### config.mk
export PLATFORM = ihp-sg13g2
export DESIGN_NAME = core_sequencer
export DESIGN_NICKNAME = d
export VERILOG_FILES = /design/src/rtl/core_sequencer.sv
export SDC_FILE = /design/constraint.sdc
export NUM_CORES = 1
export LEC_CHECK = 0
export BUFFER_PORTS_ARGS = -buffer_cell sg13g2_buf_4
export CAP_MARGIN = 10
export CORE_AREA = 18 18 183 186
export CTS_CLUSTER_SIZE = 6
export DETAILED_ROUTE_END_ITERATION = 7
export DIE_AREA = 0 0 201 204
export MAX_ROUTING_LAYER = Metal4
export PLACE_DENSITY = 0.8
export REMOVE_ABC_BUFFERS = 1
export SKIP_LAST_GASP = 1
export SLEW_MARGIN = 20
export SYNTH_ARGS = -nofsm -noshare
export SYNTH_HDL_FRONTEND = slang
export SYNTH_SLANG_ARGS = --single-unit
### constraint.sdc
create_clock -name clk -period 3.45 [get_ports clk]
set_input_delay 0.1725 -clock clk [delete_from_list [all_inputs] [get_ports clk]]
set_output_delay 0.1725 -clock clk [all_outputs]
set_load 0.01 [all_outputs]
### src/rtl/core_sequencer.sv
// core_sequencer
// Multi-cycle control FSM for an RV32I/Zicsr core. Fetches each instruction
// over a request/ack handshake into the instruction register, then sequences
// decode, execute, optional data-memory access and write-back using the
// decoded flags from CtrlUnit. Owns the PC, the 64-bit retired-instruction
// counter and the sticky halt state.
//
// Ports:
//   clk, rst_n                 clock, asynchronous active-low reset
//   imem_req/addr/ack/rdata    instruction fetch handshake
//   ir                         instruction register (to CtrlUnit)
//   rd_w..is_csr, illegal      decoded control flags
//   br_taken, next_target      branch result / redirect target (valid in WB)
//   dmem_req/we/ack            data access handshake
//   rf_we, csr_en              write-back strobes (single-cycle, WB only)
//   pc, state, halted, instret architectural/status outputs
module core_sequencer #(
    parameter int              XLEN     = 32,
    parameter logic [XLEN-1:0] RESET_PC = '0
) (
    input  logic            clk,
    input  logic            rst_n,
    output logic            imem_req,
    output logic [XLEN-1:0] imem_addr,
    input  logic            imem_ack,
    input  logic [31:0]     imem_rdata,
    output logic [31:0]     ir,
    input  logic            rd_w,
    input  logic            is_branch,
    input  logic            is_jmp,
    input  logic            is_load,
    input  logic            is_store,
    input  logic            is_fence,
    input  logic            is_fencei,
    input  logic            is_csr,
    input  logic            illegal,
    input  logic            br_taken,
    input  logic [XLEN-1:0] next_target,
    output logic            dmem_req,
    output logic            dmem_we,
    input  logic            dmem_ack,
    output logic            rf_we,
    output logic            csr_en,
    output logic [XLEN-1:0] pc,
    output logic [2:0]      state,
    output logic            halted,
    output logic [63:0]     instret
);

    typedef enum logic [2:0] {
        S_FETCH  = 3'd0,
        S_DECODE = 3'd1,
        S_EXEC   = 3'd2,
        S_MEM    = 3'd3,
        S_WB     = 3'd4,
        S_HALT   = 3'd5
    } state_t;

    localparam logic [31:0] NOP = 32'h0000_0013;

    state_t          state_q, state_d;
    logic [XLEN-1:0] pc_q, pc_d;
    logic [31:0]     ir_q, ir_d;
    logic [63:0]     instret_q, instret_d;

    logic redirect;
    logic misalign;
    logic commit;

    // A taken control transfer to a non-word-aligned target aborts the
    // instruction in WB instead of committing it.
    assign redirect = is_jmp | (is_branch & br_taken);
    assign misalign = redirect & (next_target[1:0] != 2'b00);
    assign commit   = (state_q == S_WB) & ~misalign;

    // State register
    always_ff @(posedge clk or negedge rst_n) begin
        if (!rst_n) begin
            state_q <= S_FETCH;
        end else begin
            state_q <= state_d;
        end
    end

    // Next-state logic
    always_comb begin
        state_d = state_q;
        unique case (state_q)
            S_FETCH:  if (imem_ack) state_d = S_DECODE;
            S_DECODE: state_d = illegal ? S_HALT : S_EXEC;
            S_EXEC:   state_d = (is_load | is_store) ? S_MEM : S_WB;
            S_MEM:    if (dmem_ack) state_d = S_WB;
            S_WB:     state_d = misalign ? S_HALT : S_FETCH;
            S_HALT:   state_d = S_HALT;
            default:  state_d = S_HALT;
        endcase
    end

    // Architectural state next values: IR loads on fetch ack, PC and
    // instret advance together only on a committing WB.
    always_comb begin
        ir_d      = ir_q;
        pc_d      = pc_q;
        instret_d = instret_q;
        if (state_q == S_FETCH && imem_ack) begin
            ir_d = imem_rdata;
        end
        if (commit) begin
            pc_d      = redirect ? next_target : pc_q + XLEN'(4);
            instret_d = instret_q + 64'd1;
        end
    end

    always_ff @(posedge clk or negedge rst_n) begin
        if (!rst_n) begin
            pc_q      <= RESET_PC;
            ir_q      <= NOP;
            instret_q <= '0;
        end else begin
            pc_q      <= pc_d;
            ir_q      <= ir_d;
            instret_q <= instret_d;
        end
    end

    // Output logic. The fetch request is also qualified by rst_n so it is
    // low while reset is held and drops the instant reset asserts.
    always_comb begin
        imem_req = (state_q == S_FETCH) & rst_n;
        dmem_req = (state_q == S_MEM);
        dmem_we  = (state_q == S_MEM) & is_store;
        rf_we    = commit & rd_w & ~is_fence & ~is_fencei;
        csr_en   = commit & is_csr;
        halted   = (state_q == S_HALT);
    end

    assign imem_addr = pc_q;
    assign pc        = pc_q;
    assign ir        = ir_q;
    assign instret   = instret_q;
    assign state     = state_q;

endmodule
==> out/metrics.cfg, run 1 <==
[outcome]
status = complete, but fails checks
violations = fanout limit

[timing]
period_needed_ns = 1.886
rsz0062_at_grt = no
drv_slew = 0
setup_violations = 0
fin_skew_ns = 0.01282
post-route-period-util_pct = 54.67
drv_fanout = 1
fmax_mhz = 530.2
worstMarginPinSlew_ns = 0.5005
final_hold_viol_count = 0
tns_ns = 0
relSlewSlack_pct = 80.04

[logic_synthesis]
ys_seq_area_share_pct = 53.50
ys_types = 34
synthFlopType = dfrbpq_1
synth_seq_cells = 131
syn_inst = 676
postSynthAreaPerCell_um2 = 17.75
yosysWarnings = 1
netlist_area_um2 = 12000

[clocking]
clock-sinks = 131
cts_buffers = 49
cts_resized = 0
htree_num_levels = 5
path_clk_slew_ns = 0.03
cts_root_buf = buf_8
cts_tree = done
cts_buffer_depth = 3
clk_latency_ns = 0.37

[floorplan]
coreArea_um2 = 27380
dieHeight_um = 204
pin_count = 247
start_util_pct = 43.81
die-area_um2 = 41000
well_tap_count = 0
rows = 44
dieWidth_um = 201

[global_route]
first_global_vias = 6212
grt_pass1_wl_um = 45810
overflow = 0
antenna_found_initial = 0
grt_max_degree = 17
groute.usage.overall_pct = 13.42

[setup_path]
cp-start-kind = register
cp_max_fo = 8
crit_type = reg -> out
rrSetupSlack_ns = 1.57
end_kind = primary output
required_ns = 3.28
crit_arrival_ns = 1.71

[cells_and_area]
final_common_cell = buf_4
final_cell_count_no_fill = 997
nFillCells = 1278
seq_area_um2 = 6418
drive_above_1_share_pct = 30.69
fin_nets = 1074
area_growth_pct = 46.28
antennaDiodeCount = 0
final_cell_mix = buf_4, dfrbpq_1, nand3_1, buf_1, nand2_1
multi_input_area_um2 = 4835

[route]
drc = 0
initialDrtViolationCount = 350
wl_per_cell_um = 30.54
drtPass1Iterations = 4
antenna_left = 0
num_vias = 6006
wirelength_um = 30450
via_per_inst = 6.024

[power_and_ir_drop]
p_leak_nw = 787.3
p_per_area_nw_per_um2 = 341.3
ir_worst_vdd_v = 0.008633
p_total_mw = 5.989

[hold_path]
min_path_type = in -> reg

[placement]
hpwl_um = 23140
numPortBuffers = 246
gp_congestion = 0.7608
dpl.cell_count = 906

[job]
maxCapViolCount = 0

[registers in the layout (all words and copies together) (netlist names)]
| signal | cells |
|---|---|
| imem_addr | 32 |
| instret | 64 |
| ir | 32 |
| state | 3 |
[metrics by stage]
stage / hold WS, ns / util (%) / setup slack, ns / cell area (µm²)
6_report: 0.01686 / 64.09 / 1.564 / 17550
5_1_grt: 0.001999 / 64.09 / 1.388 / 17550
4_1_cts: 0.001668 / 63.97 / 1.560 / 17520
3_5_place_dp: 0.2742 / 56.21 / 1.594 / 15390
3_3_place_gp: 0.2695 / 56.21 / 1.623 / 15390
2_1_floorplan: 0.2538 / - / 1.690 / 11420
[per-layer routing]
metal | track usage, % | up-vias | wire [µm]
Metal5 | - | - | 0
Metal2 | 24.37 | 2785 | 16610
Metal3 | 15.26 | 122 | 13200
Metal4 | 0.1897 | 0 | 647
Metal1 | - | 3099 | -
[cell type report]
type                       count  area share [%]
clock buffer                  49           8.571
sequential                   131           36.57
clock inverter                 3         0.09305
timing repair buffer         340           26.25
inverter                      31          0.9615
multi-input combinational    443           27.55
[cells by family after synthesis]
logic type	after synthesis	share of synthesized area (%)
XOR/XNOR	64	7.744
multiplexers	30	4.537
flip-flops	131	53.50
buffers and inverters	102	6.201
AO/OA/AOI/OAI	91	7.511
AND/OR/NAND/NOR	258	20.51
[cell usage after synthesis (all sizes together) (4+ instances only)]
cell type | instances | area [µm²]
a21o | 7 | 88.91
a21oi | 23 | 214.1
a22oi | 19 | 206.1
and2 | 13 | 117.9
and3 | 4 | 50.80
and4 | 8 | 116.1
buf | 71 | 575.2
dfrbpq | 131 | 6418
inv | 31 | 168.7
mux2 | 30 | 544.3
nand2 | 43 | 315.7
nand3 | 55 | 499.0
nand4 | 37 | 402.8
nor2 | 33 | 250.4
nor3 | 24 | 225.0
nor4 | 22 | 293.9
o21ai | 40 | 362.9
or2 | 9 | 81.65
xnor2 | 39 | 566.1
xor2 | 25 | 362.9
[critical path, cell delays in order (launching register included)]
cell      delay (ns)
dfrbpq_1        0.23
or2_1           0.17
nor2_2          0.14
buf_1           0.18
nand2_1         0.27
nor4_1          0.19
buf_4           0.16
[worst paths after layout]
path | startpoint | endpoint | cells past startpoint
worst max-delay path | state[1] | rf_we | 6
worst min-delay path | next_target[31] | imem_addr[31] | 3
worst max register to register | instret[11] | instret[36] | 7
worst min register to register | instret[63] | instret[63] | 1
max in group asynchronous | rst_n | instret[36] | 5
min in group asynchronous | rst_n | instret[18] | 1
[power by group]
group	switching, mW	internal [mW]	total, mW
registers	0.249	2.51	2.76
logic	0.574	0.722	1.30
clock network	0.557	1.37	1.93
[what timing repair did]
| item | 4_1_cts | 5_1_grt |
|---|---|---|
| setup endpoints to repair | 0 | 0 |
| setup buffers | 0 | 0 |
| endpoints found under the hold margin | 37 | 2 |
| hold buffers | 37 | 2 |
Power figures use the tool's default switching activity.
==> inputs of run 2 (changes only) <==
Settings changed: ABC_AREA from default to 1, CORE_AREA 18 18 183 186 to 18 18 179 182, DIE_AREA 0 0 201 204 to 0 0 197 200, PLACE_DENSITY 0.8 to 0.81.
Clock period 3.45 ns to 1.9 ns, I/O delays scaled along.
==> run 2 against run 1 <==
The flow finishes with violations (fanout limit, setup timing). Power up 96%. Cell area up 7.4%. Wire length up 5.4%. Worst hold slack better by 0.056 ns. Sequential share of layout area down 2.5 points. Area after synthesis down 4.4%. Combinational power up 140%. Global-route usage up 1.4 points. Utilization up 8.3 points. Non-clock buffer count up 144. Largest power group unchanged.
==> out/metrics.cfg, run 2 <==
[setup_path]
end_kind = register
critical_path.top_delay_family = simple AND/OR/NAND/NOR gates
cp_max_fo = 4  ; -4
max_stage_delay_ns = 0.18  ; -0.09 ns
cp_cell_sequence = nand3_1 -> nor3_2 -> nand4_1 -> nor3_2 -> nand4_1 -> buf_2 -> nor3_2 -> nand4_1 -> buf_2 -> nor3_2 -> nand4_1 -> buf_2 -> nor3_2 -> nand3_1 -> nand2b_2 -> nand3_1 -> nand2_1
crit_arrival_ns = 2.39  ; +0.68 ns
cp-start-kind = register
crit_type = reg -> reg
cpMaxStageDelayCell = dfrbpq_1
critPathBufInv = 3  ; +1
cp_common_cell = nor3_2
required_ns = 2.14  ; -1.14 ns

[cells_and_area]
multi_input_area_um2 = 4427  ; -8.4%
final_cell_mix = buf_4, buf_1, dfrbpq_1
seq_area_um2 = 6419  ; about the same
fin_nets = 1236  ; +15%
final_common_cell = buf_4
largest_reg_flops = 64  ; unchanged
area_growth_pct = 64.35
antennaDiodeCount = 0  ; unchanged
nFillCells = 1090  ; -15%
finish.utilization_pct = 72.34  ; +8.3 points
drive_above_1_share_pct = 32.61  ; +1.9 points
final_cell_count_no_fill = 1159  ; +16%

[power_and_ir_drop]
p_per_area_nw_per_um2 = 622.4  ; +82%
p_leak_nw = 647.0  ; -18%
p_total_mw = 11.73  ; +96%
ir_worst_vdd_v = 0.01524  ; +77%

[timing]
drv_fanout = 1  ; unchanged
setup_violations = 32  ; +32
relSlewSlack_pct = 85.19  ; +5.1 points
fin_ws_ns = -0.2475  ; -1.812 ns
worstMarginPinSlew_ns = 0.3714  ; -0.1291 ns
drv_slew = 0  ; unchanged
final_hold_viol_count = 0  ; unchanged
period_needed_ns = 2.148
fmax_mhz = 465.7
tns_ns = -3.879  ; -3.879 ns
post-route-period-util_pct = 113.0
fin_skew_ns = 0.006171  ; -0.006651 ns
rsz0062_at_grt = yes

[hold_path]
min_path_type = in -> reg

[clocking]
cts_buffer_depth = 3  ; unchanged
cts_root_buf = buf_8
clk_latency_ns = 0.36  ; about the same
htree_num_levels = 5  ; unchanged
clock-sinks = 131  ; unchanged
cts_buffers = 49  ; unchanged
cts_tree = done
path_clk_slew_ns = 0.02  ; about the same

[logic_synthesis]
yosys.area.top_type = dfrbpq_1
syn_inst = 674  ; -0.30%
ys_seq_area_share_pct = 55.95  ; +2.5 points
postSynthAreaPerCell_um2 = 17.02  ; -4.1%
netlist_area_um2 = 11470  ; -4.4%
ys_types = 26  ; -24%
synthFlopType = dfrbpq_1
synth_most_common_cell = dfrbpq_1
synth_seq_cells = 131  ; unchanged
synth_common_cells = dfrbpq_1, nand2_1, inv_1, buf_1, nor2_1
synth_area_leaders = dfrbpq_1, nand2_1, xnor2_1
synth_top_area_share_pct = 55.95  ; +2.5 points
yosysWarnings = 1  ; unchanged

[global_route]
grt_pass1_wl_um = 47820  ; +4.4%
grt_max_degree = 17  ; unchanged
overflow = 0  ; unchanged
first_global_vias = 6548  ; +5.4%
antenna_found_initial = 0  ; unchanged
groute.usage.overall_pct = 14.86  ; +1.4 points

[outcome]
status = complete, but fails checks
violations = fanout limit, setup timing

[route]
drtPass1Iterations = 5  ; +1
drc = 0  ; unchanged
num_vias = 6467  ; +7.7%
antenna_left = 0  ; unchanged
wirelength_um = 32090  ; +5.4%
wl_per_cell_um = 27.69  ; -9.4%
via_per_inst = 5.580  ; -7.4%
initialDrtViolationCount = 442  ; +26%

[floorplan]
start_util_pct = 44.02  ; +0.21 points
dieWidth_um = 197  ; -2.0%
pin_count = 247  ; unchanged
dieHeight_um = 200  ; -2.0%
rows = 43  ; -2.3%
die-area_um2 = 39400  ; -3.9%
coreArea_um2 = 26060  ; -4.8%
well_tap_count = 0  ; unchanged

[placement]
gp_congestion = 0.7618  ; +0.13%
dpl_worst_slack_ns = -0.3089  ; -1.903 ns
hpwl_um = 21800  ; -5.8%
numPortBuffers = 246  ; unchanged
dpl.cell_count = 981  ; +8.3%

[job]
maxCapViolCount = 0  ; unchanged

-- run 2: cell types whose count changed in the layout (fill, tap and decap cells not counted), sizes merged, moves of 15 or more --
cell	before	now
buf	350	467
inv	34	79
nand2	43	85
dlygate4sd3	39	66
nand3	55	32
nand4	37	18
nor2	33	48
nor2b	3	18
-- run 2: timing repair --
action	4_1_cts	5_1_grt
resized for setup	26	38
endpoints found under the hold margin	67	0
cloned	0	0
hold buffers	66	0
pin swaps	12	25
setup endpoints to repair	32	88
setup buffers	61	50
-- run 2: layout make-up --
type / instances / area share (%)
clock buffer: 49 / 7.979
clock inverter: 3 / 0.08662
inverter: 76 / 2.243
multi-input combinational: 416 / 23.48
sequential: 131 / 34.05
timing repair buffer: 484 / 32.16
-- run 2: final timing paths --
path | startpoint | end | slack (ns) | cells past startpoint
setup reg to reg | imem_addr[2] | imem_addr[31] | -0.25 | 17
hold / removal | is_load | state[2] | 0.07 | 4
hold reg to reg | instret[63] | instret[63] | 0.28 | 1
max in group asynchronous | rst_n | instret[17] | 0.91 | 5
min in group asynchronous | rst_n | instret[34] | 0.34 | 2
setup / recovery | imem_addr[2] | imem_addr[31] | -0.25 | 17
-- run 2: cells by family after synthesis --
logic type	share of synthesized area [%]
xor+xnor	6.454
mux	4.588
simple gates	19.28
flops	55.95
compound gates	6.729
buf+inv	6.992
-- run 2: worst register-to-register path: stages, from the launching register on --
cell and delay [ns]:
dfrbpq_1 0.18, nand3_1 0.12, nor3_2 0.14, nand4_1 0.18, nor3_2 0.15, nand4_1 0.11
buf_2 0.11, nor3_2 0.10, nand4_1 0.11, buf_2 0.11, nor3_2 0.08, nand4_1 0.10
buf_2 0.12, nor3_2 0.13, nand3_1 0.14, nand2b_2 0.05, nand3_1 0.07, nand2_1 0.04
-- run 2: per-layer routing --
layer | global-route usage, % | routed length [µm]
Metal5 | - | 0
Metal4 | 0.4367 | 1429
Metal3 | 15.11 | 13030
Metal2 | 28.95 | 17630
-- run 2: report_power, final --
group          switching (mW)  internal [mW]
registers               0.429           4.71
clock network            1.00           2.49
logic                    1.34           1.76
-- run 2: through the flow --
stage | hold WS (ns) | area (µm²)
floorplan | 0.1765 | 11080
CTS | 0.05112 | 18640
global route | 0.05455 | 18850
global placement | 0.2496 | 15480
detailed placement | 0.2542 | 15480
finish | 0.07284 | 18850
==> inputs of run 3 (changes only) <==
Settings changed: ABC_AREA 1 to default, CORE_AREA 18 18 179 182 to 18 18 183 186, DIE_AREA 0 0 197 200 to 0 0 201 204, PLACE_DENSITY 0.81 to 0.8.
==> run 3 against run 2 <==
The flow finishes with violations (fanout limit). Clock power barely moved. Worst setup slack gained 0.39 ns. Via count down 0.91%. Flip-flop and latch count unchanged. Worst hold slack got worse by 0.046 ns. Global-route usage is 0.53 points lower. Sequential power shrank 3%. Clock skew up 0.0095 ns. Largest cell class unchanged.
==> out/metrics.cfg, run 3 (synthesized netlist as in run 1, its figures left out) <==
[outcome]
status = complete, but fails checks
violations = fanout limit

[job]
maxCapViolCount = 0  ; unchanged

[cells_and_area]
area_growth_pct = 50.60
fin_area_um2 = 18070  ; -4.2%
drive_above_1_share_pct = 30.02  ; -2.6 points
antennaDiodeCount = 0  ; unchanged
finish.utilization_pct = 65.98  ; -6.4 points
final_common_cell = buf_4
largest_reg_flops = 64  ; unchanged
final_cell_mix = buf_4, dfrbpq_1, buf_1
fin_nets = 1113  ; -10%

[floorplan]
dieWidth_um = 201  ; +2.0%
die-area_um2 = 41000  ; +4.1%
coreArea_um2 = 27380  ; +5.1%
dieHeight_um = 204  ; +2.0%
pin_count = 247  ; unchanged
rows = 44  ; +2.3%
start_util_pct = 43.81  ; -0.21 points
well_tap_count = 0  ; unchanged

[placement]
placed_cell_area_um2 = 15510  ; +0.18%
hpwl_um = 23600  ; +8.3%
numPortBuffers = 246  ; unchanged
gp_congestion = 0.7495  ; -1.6%

[route]
wl_per_cell_um = 31.24  ; +13%
antenna_left = 0  ; unchanged
drc = 0  ; unchanged
num_vias = 6408  ; -0.91%
initialDrtViolationCount = 484  ; +9.5%
via_per_inst = 6.185  ; +11%
drtPass1Iterations = 4  ; -1
wirelength_um = 32370  ; +0.86%

[clocking]
clk_latency_ns = 0.38  ; +0.02 ns
path_clk_slew_ns = 0.02  ; about the same
cts_buffer_depth = 3  ; unchanged
cts_buffers = 49  ; unchanged
clock-sinks = 131  ; unchanged
cts_tree = done
htree_num_levels = 5  ; unchanged
postCtsSetupRepairBufs = 0  ; -100%
cts_root_buf = buf_8

[global_route]
metal4_usage_pct = 0.8535  ; +0.42 points
grt_pass1_wl_um = 49050  ; +2.6%
grtUsagemetal3_pct = 15.31  ; +0.20 points
busiest_layer = Metal2
grtUsagemetal2_pct = 26.60  ; -2.4 points
grt_max_degree = 17  ; unchanged
antenna_found_initial = 0  ; unchanged
first_global_vias = 6600  ; +0.79%
groute.usage.overall_pct = 14.33  ; -0.53 points
overflow = 0  ; unchanged

[timing]
final_hold_viol_count = 0  ; unchanged
worstMarginPinSlew_ns = 0.4646  ; +0.09318 ns
drv_fanout = 1  ; unchanged
drv_slew = 0  ; unchanged
rsz0062_at_grt = no
setup_violations = 0  ; -100%
tns_ns = 0  ; +3.879 ns
relSlewSlack_pct = 81.47  ; -3.7 points
fmax_mhz = 568.8  ; +22%
post-route-period-util_pct = 92.53  ; -20 points
period_needed_ns = 1.758  ; -0.3894 ns
fin_skew_ns = 0.01566  ; +0.009491 ns

[setup_path]
crit_arrival_ns = 2.00  ; -0.39 ns
cp_max_fo = 7  ; +3
required_ns = 2.14  ; about the same
crit_type = reg -> reg
cp-start-kind = register
end_kind = register

[power_and_ir_drop]
p_per_area_nw_per_um2 = 606.3  ; -2.6%
ir_worst_vdd_v = 0.009211  ; -40%
p_leak_nw = 772.9  ; +19%

[hold_path]
min_path_type = in -> reg

## run 3: changes by cell type in the layout (fill, tap and decap cells not counted), moves of 13 or more
cell	previous run	this run
nand4_1	18	37
inv_1	76	34
nand2_1	72	41
buf_1	139	67
nand3_1	32	55
nor2b_1	17	3
buf_2	22	2
xor2_1	12	25
## run 3: final cells by class
cell class                      count  area [µm²]
Inverter                           31       168.7
Sequential cell                   131        6418
Multi-Input combinational cell    443        4843
Clock buffer                       49        1504
Clock inverter                      3       16.33
Timing Repair Buffer              379        5118
Fill cell                        1212        9315
## run 3: worst max-delay path, stage by stage, from the launching register on
cell      delay [ns]
dfrbpq_1        0.23
nand4_1         0.24
nor4_2          0.33
nand3_1         0.36
nor4_1          0.29
xor2_1          0.18
## run 3: where the power goes
part,switching (mW),internal (mW)
Combinational,1.07,1.35
Clock,1.02,2.50
Sequential,0.448,4.56
## run 3: timing repair
item                       4_1_cts  5_1_grt
hold endpoints to repair        63        0
gates resized for setup          0        2
hold buffers                    63        0
setup endpoints to repair        0        2
## run 3: per-stage QoR
step | worst slack (ns) | cells | hold slack (ns) | power, mW
2_1_floorplan | 0.2176 | 605 | 0.1763 | 5.717
6_report | 0.1419 | 1036 | 0.02709 | 10.96
4_1_cts | 0.07704 | 1036 | 0.01014 | 10.94
3_3_place_gp | 0.3965 | 921 | 0.2490 | 7.267
3_5_place_dp | 0.3253 | 921 | 0.2527 | 7.329
5_1_grt | 0.04414 | 1036 | 0.01144 | 11.37
## run 3: per-layer routing
metal | vias to the layer above | wire (µm)
Metal5 | - | 0
Metal4 | 0 | 1595
Metal1 | 3185 | -
Metal3 | 235 | 13380
Metal2 | 2988 | 17400
## run 3: final timing paths
path / start / end / slack [ns] / cells past startpoint
min in group asynchronous: rst_n / instret[24] / 0.08 / 2
worst min-delay path: next_target[18] / imem_addr[18] / 0.03 / 4
worst max-delay path: instret[20] / instret[33] / 0.14 / 5
max in group asynchronous: rst_n / ir[17] / 1.35 / 4
worst max register to register: instret[20] / instret[33] / 0.14 / 5
worst min register to register: ir[0] / ir[0] / 0.28 / 2
